### src/rtl/merge_scheduler.sv
// merge_scheduler: packet-granular round-robin merge of lane0, lane1 and core.
// Optional watchdog: define MERGE_SCHEDULER_WATCHDOG_EN.
module merge_scheduler #(
  parameter int WIDTH   = 11,
  parameter int NREQ    = 3,
  parameter int TIMEOUT = 64
) (
  input  logic                  clk,
  input  logic                  rst_n,
  input  logic [NREQ-1:0]       req_valid,
  input  logic [NREQ-1:0]       req_last,
  input  logic [NREQ*WIDTH-1:0] req_data,
  output logic [NREQ-1:0]       req_ready,
  output logic                  out_valid,
  output logic [WIDTH-1:0]      out_data,
  output logic [1:0]            out_src,
  output logic                  out_last,
  input  logic                  out_ready,
  output logic                  locked,
  output logic [15:0]           pkt_count,
  output logic                  wd_err
);

  typedef enum logic {IDLE, LOCK} state_t;

  state_t     state;
  logic [1:0] rr_ptr;
  logic [1:0] owner;
  logic       can_load;
  logic       sel_hit;
  logic [1:0] sel_idx;
  logic [1:0] idx;
  logic       xfer;
  logic       sel_last;
  logic [WIDTH-1:0] sel_data;

  function automatic logic [1:0] inc3(input logic [1:0] x);
    return (x == 2'd2) ? 2'd0 : x + 2'd1;
  endfunction

  assign can_load = !out_valid || out_ready;
  assign locked   = (state == LOCK);

  // Pick the source: owner while locked, else first valid from rr_ptr.
  always_comb begin
    sel_hit = 1'b0;
    sel_idx = 2'd0;
    idx     = rr_ptr;
    if (state == LOCK) begin
      sel_hit = req_valid[owner];
      sel_idx = owner;
    end else begin
      for (int k = 0; k < NREQ; k++) begin
        if (!sel_hit && req_valid[idx]) begin
          sel_hit = 1'b1;
          sel_idx = idx;
        end
        idx = inc3(idx);
      end
    end
  end

  assign xfer      = can_load && sel_hit && rst_n;
  assign req_ready = xfer ? (NREQ'(1) << sel_idx) : '0;
  assign sel_last  = req_last[sel_idx];
  assign sel_data  = req_data[sel_idx*WIDTH +: WIDTH];

`ifdef MERGE_SCHEDULER_WATCHDOG_EN
  localparam int WDW = $clog2(TIMEOUT + 1);
  logic [WDW-1:0] wd_cnt;
`else
  assign wd_err = 1'b0;
`endif

  // Output register, packet lock FSM, round-robin pointer and counters.
  always_ff @(posedge clk) begin
    if (!rst_n) begin
      state     <= IDLE;
      rr_ptr    <= 2'd0;
      owner     <= 2'd0;
      out_valid <= 1'b0;
      out_data  <= '0;
      out_src   <= 2'd0;
      out_last  <= 1'b0;
      pkt_count <= 16'd0;
`ifdef MERGE_SCHEDULER_WATCHDOG_EN
      wd_err    <= 1'b0;
      wd_cnt    <= '0;
`endif
    end else begin
`ifdef MERGE_SCHEDULER_WATCHDOG_EN
      wd_err <= 1'b0;
`endif
      if (xfer) begin
        out_valid <= 1'b1;
        out_data  <= sel_data;
        out_src   <= sel_idx;
        out_last  <= sel_last;
`ifdef MERGE_SCHEDULER_WATCHDOG_EN
        wd_cnt    <= '0;
`endif
        if (sel_last) begin
          state     <= IDLE;
          pkt_count <= pkt_count + 16'd1;
          rr_ptr    <= inc3(sel_idx);
        end else if (state == IDLE) begin
          state <= LOCK;
          owner <= sel_idx;
        end
      end else if (out_ready) begin
        out_valid <= 1'b0;
      end
`ifdef MERGE_SCHEDULER_WATCHDOG_EN
      if (state == LOCK && !req_valid[owner]) begin
        if (wd_cnt == WDW'(TIMEOUT - 1)) begin
          wd_err <= 1'b1;
          wd_cnt <= '0;
          state  <= IDLE;
          rr_ptr <= inc3(owner);
        end else begin
          wd_cnt <= wd_cnt + 1'b1;
        end
      end
`endif
    end
  end

endmodule

### config.mk
export PLATFORM = ihp-sg13g2
export DESIGN_NAME = merge_scheduler
export DESIGN_NICKNAME = d
export VERILOG_FILES = /design/src/rtl/merge_scheduler.sv
export SDC_FILE = /design/constraint.sdc
export NUM_CORES = 1
export LEC_CHECK = 0
export ABC_CLOCK_PERIOD_IN_PS = 1900
export BUFFER_PORTS_ARGS = -buffer_cell sg13g2_buf_2
export CORE_AREA = 35 35 150 153
export CTS_CLUSTER_DIAMETER = 60
export DETAILED_ROUTE_END_ITERATION = 10
export DIE_AREA = 0 0 185 188
export PLACE_DENSITY_LB_ADDON = 0.05
export SLEW_MARGIN = 20
export SYNTH_ARGS = -nofsm -noshare
export SYNTH_HDL_FRONTEND = slang
export SYNTH_SLANG_ARGS = --single-unit
### constraint.sdc
create_clock -name clk -period 1.9 [get_ports clk]
set_input_delay 0.095 -clock clk [delete_from_list [all_inputs] [get_ports clk]]
set_output_delay 0.095 -clock clk [all_outputs]
set_load 0.02 [all_outputs]
==> metrics.yaml, run 1 <==
outcome:
  status: "finished, final reports clean"
floorplanning:
  fp-row-count: 30
  core_sq_um: 13000
  fp.dieW_microns: 185
  start_util_pct: 29.6
  io_pins: 78
  dieHeight_microns: 188
  die_area_sq_um: 34800
  taps: 0
cells_and_area:
  final_nets: 411
  layout-drive-gt1-share_pct: 24.8
  fill_cells: 892
  seqCellArea_sq_um: 1760
  final_cell_count_no_fill: 371
  syn2layout_area_growth_pct: 29.2
  multi_input_area_sq_um: 1870
  num_antenna_cells: 0
clocking:
  clk_latency_ns: 0.23
  ctsResizeCount: 0
  cts_setup_buffers: 0
  ctsHoldBuffers: 0
  cts_root_buffer: "buf_4"
  clk_pin_slew_ns: 0.04
  clock_path_buffers: 2
  cts_sinks: 36
  htree_levels: 3
  cts_tree: "done"
  cts_made_buffers: 9
sta:
  rsz0062_at_grt: "no"
  slew_viol_final: 0
  period_needed_ns: 1.63
  fin_crit_sh_pct: 85.8
  slew_headroom_pct: 88.8
  finalSetupTns_ns: 0
  fmax_mhz: 614
  hold_viol: 0
  drv_fanout: 0
  clock_skew_ns: 0.00705
  setup_violations: 0
  worst_pin_slew_ns: 0.281
  hold_slack_ns: 0.0354
placed_design:
  dpl.hpwl_mm: 8.86
  dp.cells: 358
  gp_congestion: 0.533
  port-buffer-count: 76
critical_path:
  crit_path_start_kind: "flop"
  arrival_ns: 1.74
  cp_common_cell: "buf_2"
  end_kind: "flop"
  reg2reg_from: "rr_ptr[1]"
  rrSetupSlack_ns: 0.27
  cp_slowest_cell: "mux2_1"
  crit_fanout: 8
  reg2reg_to: "pkt_count[7]"
  worstPathRequired_ns: 2.01
  critPathKind: "reg -> reg"
  critPathMaxStageDelay_ns: 0.23
  path_cells: "a21o_1 > a221oi_1 > mux2_1 > a22oi_1 > buf_2 > buf_2 > or3_1 > a21oi_1"
  r2r_cells: 8
detailed_routing:
  dr_total_vias: 2001
  first_iter_violations: 97
  avgViaCountPerCell: 5.39
  routedWlPerCell_microns: 28.5
  drc_errors: 0
  wl_mm: 10.6
  ant_nets: 0
  dr.pass1.iters: 5
power:
  power_leakage_nw: 513
  power_density_nw_per_um2: 369
  internal-power_mw: 1.42
  p_clk_share_pct: 19.9
  finalPower_mw: 1.84
  switchingPower_mw: 0.413
  power.share.sequential_pct: 61.7
  swShare_pct: 22.5
  vdd_drop_max_mv: 2.79
  combPwrFrac_pct: 18.4
synth:
  ys.flop_type: "dfrbpq_1"
  synth_warnings: 1
  syn_avg_cell_area_sq_um: 16.0
  syn_inst: 240
  netlist.area_leader.share_pct: 45.8
  synth.area.top_cells: "dfrbpq_1, mux2_1, o21ai_1"
  ys_seq_elements: 36
  post-synth-top-count-cell: "dfrbpq_1"
  synth_seq_area_share_pct: 45.8
  synth_area_sq_um: 3850
  yosysTopAreaCell: "dfrbpq_1"
  ys_types: 28
  synthTopCellsByCount: "dfrbpq_1, nor2_1, mux2_1, o21ai_1, a21oi_1"
min_path:
  hold_path.class: "in -> reg"
  min_to: "out_data[4]"
  min_from: "req_data[4]"
  worstHoldPathCells: 3
grt:
  grt-ovfl-total: 0
  antenna_found_initial: 0
  grt_pass1_vias: 2233
  track_usage_pct: 4.17
  grt_max_degree: 9
  grt_pass1_wl_mm: 15.8
run:
  maxCapViolations: 0
-- power groups by stage --
stage	Combinational (mW)	Clock, mW	Sequential (mW)
4_1_cts	0.348	0.383	1.13
3_5_place_dp	0.347	0	1.15
3_3_place_gp	0.345	0	1.14
2_1_floorplan	0.183	0	1.17
5_1_grt	0.380	0.415	1.14
6_report	0.338	0.366	1.13
-- state kept, by name, summed over array words and instances (netlist names) --
name / count
out_data: 11
out_valid: 1
pkt_count: 16
out_src: 2
owner: 2
out_last: 1
rr_ptr: 2
locked: 1
-- kinds of logic after synthesis --
group / synth area share (%)
AND/OR/NAND/NOR: 23.0
flip-flops: 45.8
multiplexers: 10.8
AO/OA/AOI/OAI: 14.9
buffers and inverters: 5.14
other: 0.377
-- layout make-up --
cell class / instances / area share (%)
clock buffer: 9 / 2.63
timing repair buffer: 98 / 17.2
inverter: 11 / 1.20
sequential: 36 / 35.5
clock inverter: 4 / 0.438
tie: 37 / 5.40
multi-input combinational: 176 / 37.7
-- placed cells by master (no fill, tap or decap) --
master and n:
buf_2 79, dfrbpq_1 36, tiehi 36, nor2_1 24, mux2_1 23, o21ai_1 22, buf_1 19, a21oi_1 18
nand3_1 17, nand2_1 15, inv_1 15, a22oi_1 12, or3_1 10, buf_4 9, and2_1 8, nor3_1 5
a21o_1 4, nand2b_1 3, nand4_1 3, and4_1 3, nor2b_1 2, a221oi_1 2, nor3_2 2, or4_1 1
nor2_2 1, nor4_2 1, tielo 1
-- worst max-delay path by stage --
stage	startpoint	endpoint	slack (ns)	cells after the start
2_1_floorplan	locked	rr_ptr[0]	0.49	7
3_3_place_gp	rr_ptr[1]	pkt_count[7]	0.32	8
3_5_place_dp	rr_ptr[1]	pkt_count[7]	0.27	8
4_1_cts	locked	req_ready[0]	0.23	6
5_1_grt	rr_ptr[1]	pkt_count[8]	0.08	8
6_report	rr_ptr[1]	pkt_count[7]	0.27	8
-- worst max-delay path, delay by kind of cell (launching register included) --
| family | cells | cell delay, ns |
|---|---|---|
| AO/OA/AOI/OAI | 4 | 0.61 |
| multiplexers | 1 | 0.23 |
| flip-flops | 1 | 0.22 |
| AND/OR/NAND/NOR | 1 | 0.11 |
| buffers and inverters | 2 | 0.33 |
-- metrics by stage --
stage,util [%],area [sq um],setup slack (ns)
6_report,38.2,4970,0.270
2_1_floorplan,-,4100,0.491
3_5_place_dp,37.1,4820,0.270
5_1_grt,38.2,4970,0.0786
4_1_cts,38.2,4970,0.232
3_3_place_gp,37.1,4820,0.325
-- metal layers --
metal	vias to the layer above	track usage [%]	wire, microns
Metal1	1106	-	-
Metal5	-	0	2
Metal3	20	6.88	4720
Metal4	2	0	152
Metal2	873	10.1	5700
(Power assumes the default switching activity.)
==> run 2, diff against run 1 <==
Settings changed: CTS_BUF_LIST from default to sg13g2_buf_8.
==> metrics.yaml, run 2 (synthesized netlist as in run 1, its figures left out) <==
critical_path:
  worstPathRequired_ns: 1.95
  arrival_ns: 1.68
  crit_path_start_kind: "flop"
  rrSetupSlack_ns: 0.27
  critPathKind: "reg -> reg"
  crit_end: "pkt_count[7]"
  r2r_cells: 8
  reg2reg_from: "rr_ptr[1]"
  critPathLaunch: "rr_ptr[1]"
  end_kind: "flop"
  reg2reg_to: "pkt_count[7]"
  crit_fanout: 8
outcome:
  status: "finished, final reports clean"
clocking:
  ctsHoldBuffers: 0
  cts_made_buffers: 9
  cts_root_buffer: "buf_8"
  clk_pin_slew_ns: 0.03
  cts_tree: "done"
  clock_path_buffers: 2
  htree_levels: 3
  ctsResizeCount: 0
  cts_sinks: 36
  clk_latency_ns: 0.17
  cts_setup_buffers: 0
sta:
  hold_viol: 0
  fin_crit_sh_pct: 85.7
  slew_viol_final: 0
  worst_slack_ns: 0.272
  clock_skew_ns: 0.00243
  setup_violations: 0
  worst_pin_slew_ns: 0.281
  slew_headroom_pct: 88.8
  rsz0062_at_grt: "no"
  drv_fanout: 0
  period_needed_ns: 1.63
  finalSetupTns_ns: 0
  fmax_mhz: 614
detailed_routing:
  routed-wl-metal3_mm: 4.70
  wl_mm: 10.6
  drc_errors: 0
  metal2_length_mm: 5.84
  dr.pass1.iters: 5
  routedWlPerCell_microns: 28.5
  avgViaCountPerCell: 5.39
  wl_metal4_microns: 28
  ant_nets: 0
  dr_total_vias: 1998
  first_iter_violations: 74
placed_design:
  gp_congestion: 0.533
  dpl.hpwl_mm: 8.86
  pre_cts_ws_ns: 0.270
  port-buffer-count: 76
min_path:
  hold_path.class: "in -> reg"
grt:
  antenna_found_initial: 0
  grt_max_degree: 9
  track_usage_pct: 4.15
  grt-ovfl-total: 0
  grt_pass1_wl_mm: 15.8
  grt_pass1_vias: 2237
floorplanning:
  fp.dieW_microns: 185
  start_util_pct: 29.6
  core_sq_um: 13000
  io_pins: 78
  die_area_sq_um: 34800
  dieHeight_microns: 188
  taps: 0
  fp-row-count: 30
cells_and_area:
  syn2layout_area_growth_pct: 31.3
  layout-drive-gt1-share_pct: 24.8
  final_nets: 411
  num_antenna_cells: 0
  regMostFlops: "pkt_count"
  final_cell_mix: "buf_2, dfrbpq_1, tiehi"
  top_regs: "pkt_count x16, out_data x11"
  final_util_pct: 38.9
  largest_register_ffs: 16
  final_common_cell: "buf_2"
run:
  maxCapViolations: 0
power:
  power_density_nw_per_um2: 404
  vdd_drop_max_mv: 2.84
  power_leakage_nw: 510
## run 2: changes by cell type in the layout (fill, tap and decap cells not counted)
cell,change
buf_4,-9
buf_8,+9
## run 2: worst min-delay path by stage
stage	slack, ns	startpoint	cells after the start	to
6_report	0.09	req_data[4]	3	out_data[4]
3_3_place_gp	0.27	req_data[4]	3	out_data[4]
4_1_cts	0.08	req_data[4]	3	out_data[4]
2_1_floorplan	0.20	req_data[4]	2	out_data[4]
3_5_place_dp	0.27	req_data[4]	3	out_data[4]
5_1_grt	0.09	req_data[4]	3	out_data[4]
## run 2: stage by stage
step / hold slack, ns / power, mW / instances / area, sq um
global placement: 0.271 / 1.49 / 358 / 4820
global route: 0.0892 / 2.14 / 371 / 5050
floorplan: 0.201 / 1.35 / 275 / 4100
CTS: 0.0835 / 2.07 / 371 / 5050
finish: 0.0944 / 2.04 / 371 / 5050
detailed placement: 0.271 / 1.49 / 358 / 4820
## run 2: cell type report
class / instances / area (sq um)
Sequential cell: 36 / 1760
Timing Repair Buffer: 98 / 855
Clock buffer: 9 / 212
Multi-Input combinational cell: 176 / 1870
Fill cell: 893 / 7950
Clock inverter: 4 / 21.8
Inverter: 11 / 59.9
Tie cell: 37 / 269
## run 2: routing by layer
layer / part of all wire [%] / GRT usage, % / vias to the layer above
Metal4: 0.26 / 0 / 2
Metal3: 44 / 6.82 / 10
Metal5: 0.019 / 0 / -
Metal1: - / - / 1107
Metal2: 55 / 10.1 / 879
## run 2: critical path, cell delays in order (launching register included)
cell and delay (ns):
dfrbpq_1 0.22, a21o_1 0.14, a221oi_1 0.20, mux2_1 0.23
a22oi_1 0.23, buf_2 0.19, buf_2 0.14, or3_1 0.11
a21oi_1 0.05
## run 2: where the power goes
part           switching [mW]  internal, mW  total (mW)
combinational           0.201         0.138       0.339
sequential             0.0280          1.11        1.14
clock                   0.214         0.353       0.568
total                   0.443          1.60        2.04
==> run 3, diff against run 2 <==
Settings changed: CELL_PAD_IN_SITES_DETAIL_PLACEMENT from default to 1, CELL_PAD_IN_SITES_GLOBAL_PLACEMENT from default to 1.
==> metrics.yaml, run 3 (synthesized netlist as in run 1, its figures left out) <==
detailed_routing:
  routedWlPerCell_microns: 29.0
  first_iter_violations: 68
  dr_total_vias: 2022
  ant_nets: 0
  routed-wl-metal3_mm: 5.19
  wl_metal4_microns: 18
  wl_mm: 10.8
  drc_errors: 0
  metal2_length_mm: 5.59
  top_layer: "Metal4"
  dr.pass1.iters: 4
  avgViaCountPerCell: 5.42
sta:
  worst_pin_slew_ns: 0.304
  hold_slack_ns: 0.100
  rsz0062_at_grt: "no"
  clock_skew_ns: 0.00130
  finalSetupTns_ns: 0
  slew_headroom_pct: 87.9
  setup_violations: 0
  fmax_mhz: 581
  hold_viol: 0
  drv_fanout: 0
  slew_viol_final: 0
  fin_crit_sh_pct: 90.6
  period_needed_ns: 1.72
floorplanning:
  taps: 0
  die_area_sq_um: 34800
  fp.dieW_microns: 185
  io_pins: 78
  dieHeight_microns: 188
  core_sq_um: 13000
  start_util_pct: 29.6
  fp-row-count: 30
grt:
  grt_max_degree: 9
  grt_pass1_wl_mm: 16.0
  antenna_found_initial: 0
  track_usage_pct: 4.22
  grt_pass1_vias: 2254
  grt-ovfl-total: 0
power:
  power.share.sequential_pct: 54.8
  vdd_drop_max_mv: 2.93
  internal-power_mw: 1.62
  power_density_nw_per_um2: 405
  combPwrFrac_pct: 17.6
  finalPower_mw: 2.07
  p_clk_share_pct: 27.6
  power_leakage_nw: 483
  switchingPower_mw: 0.454
  swShare_pct: 21.9
clocking:
  cts_made_buffers: 9
  htree_levels: 3
  cts_sinks: 36
  clk_latency_ns: 0.17
  ctsResizeCount: 0
  clk_pin_slew_ns: 0.03
  cts_root_buffer: "buf_8"
  cts_tree: "done"
  clock_path_buffers: 2
critical_path:
  critPathKind: "reg -> out"
  crit_fanout: 7
  critPathMaxStageDelay_ns: 0.29
  crit_path_start_kind: "flop"
  worstPathRequired_ns: 1.80
  arrival_ns: 1.63
  path_cells: "buf_1 > or3_1 > a21oi_1 > or3_1 > buf_2 > nor3_1 > buf_2"
  cp_slowest_cell: "or3_1"
  end_kind: "primary output"
cells_and_area:
  syn2layout_area_growth_pct: 32.9
  regMostFlops: "pkt_count"
  fill_cells: 959
  num_antenna_cells: 0
  final_cell_mix: "buf_2, dfrbpq_1, tiehi"
  final_nets: 413
  top_regs: "pkt_count x16, out_data x11"
  final_cell_count_no_fill: 373
  layout-drive-gt1-share_pct: 25.2
  fin_area_sq_um: 5120
  final_common_cell: "buf_2"
  largest_register_ffs: 16
run:
  maxCapViolations: 0
outcome:
  status: "finished, final reports clean"
placed_design:
  dp.cells: 357
  gp_congestion: 0.554
  dpl.hpwl_mm: 9.01
  placed_cell_area_sq_um: 4840
  port-buffer-count: 76
min_path:
  hold_path.class: "in -> reg"
run 3: cell count changes in the layout (fill, tap and decap cells not counted), sizes merged:
| cell | before | now |
|---|---|---|
| buf | 107 | 109 |
run 3: path summary, 6_finish.rpt:
| kind | start | end | slack, ns | depth (start not counted) |
|---|---|---|---|---|
| worst max-delay path | locked | req_ready[0] | 0.18 | 7 |
| worst min-delay path | req_data[4] | out_data[4] | 0.10 | 3 |
| worst min register to register | out_data[9] | out_data[9] | 0.29 | 2 |
| worst max register to register | locked | rr_ptr[0] | 0.28 | 8 |
run 3: power by group through the flow:
stage,sequential [mW],combinational (mW),clock (mW)
6_report,1.14,0.364,0.573
4_1_cts,1.14,0.363,0.591
5_1_grt,1.14,0.407,0.628
2_1_floorplan,1.17,0.183,0
3_3_place_gp,1.14,0.361,0
3_5_place_dp,1.15,0.361,0
run 3: area by class of cell:
cell class                 instances  area [sq um]  share of cell area [%]
multi-input combinational        176          1870                    36.6
sequential                        36          1760                    34.5
timing repair buffer             100           916                    17.9
tie                               37           269                    5.25
clock buffer                       9           212                    4.15
inverter                          11          59.9                    1.17
clock inverter                     4          21.8                   0.426
run 3: through the flow:
stage	util [%]	setup WS, ns
2_1_floorplan	-	0.491
3_3_place_gp	37.2	0.203
3_5_place_dp	37.2	0.145
4_1_cts	39.0	0.140
5_1_grt	39.3	0.00976
6_report	39.3	0.179
run 3: routing by layer:
| layer | global-route usage (%) | up-vias |
|---|---|---|
| Metal1 | - | 1109 |
| Metal2 | 9.43 | 903 |
| Metal3 | 7.59 | 10 |
| Metal4 | 0 | 0 |
| Metal5 | 0 | - |
run 3: critical path: cells and delay by family (launching register included):
kind | cells | cell delay [ns]
and+or+nand+nor | 3 | 0.68
AOI/OAI and AO/OA | 1 | 0.06
buffers and inverters | 3 | 0.50
DFF | 1 | 0.23
run 3: repair_timing:
action | 4_1_cts | 5_1_grt
setup buffers | 0 | 3
hold buffers | 0 | 0
endpoints found under the setup margin | 0 | 2
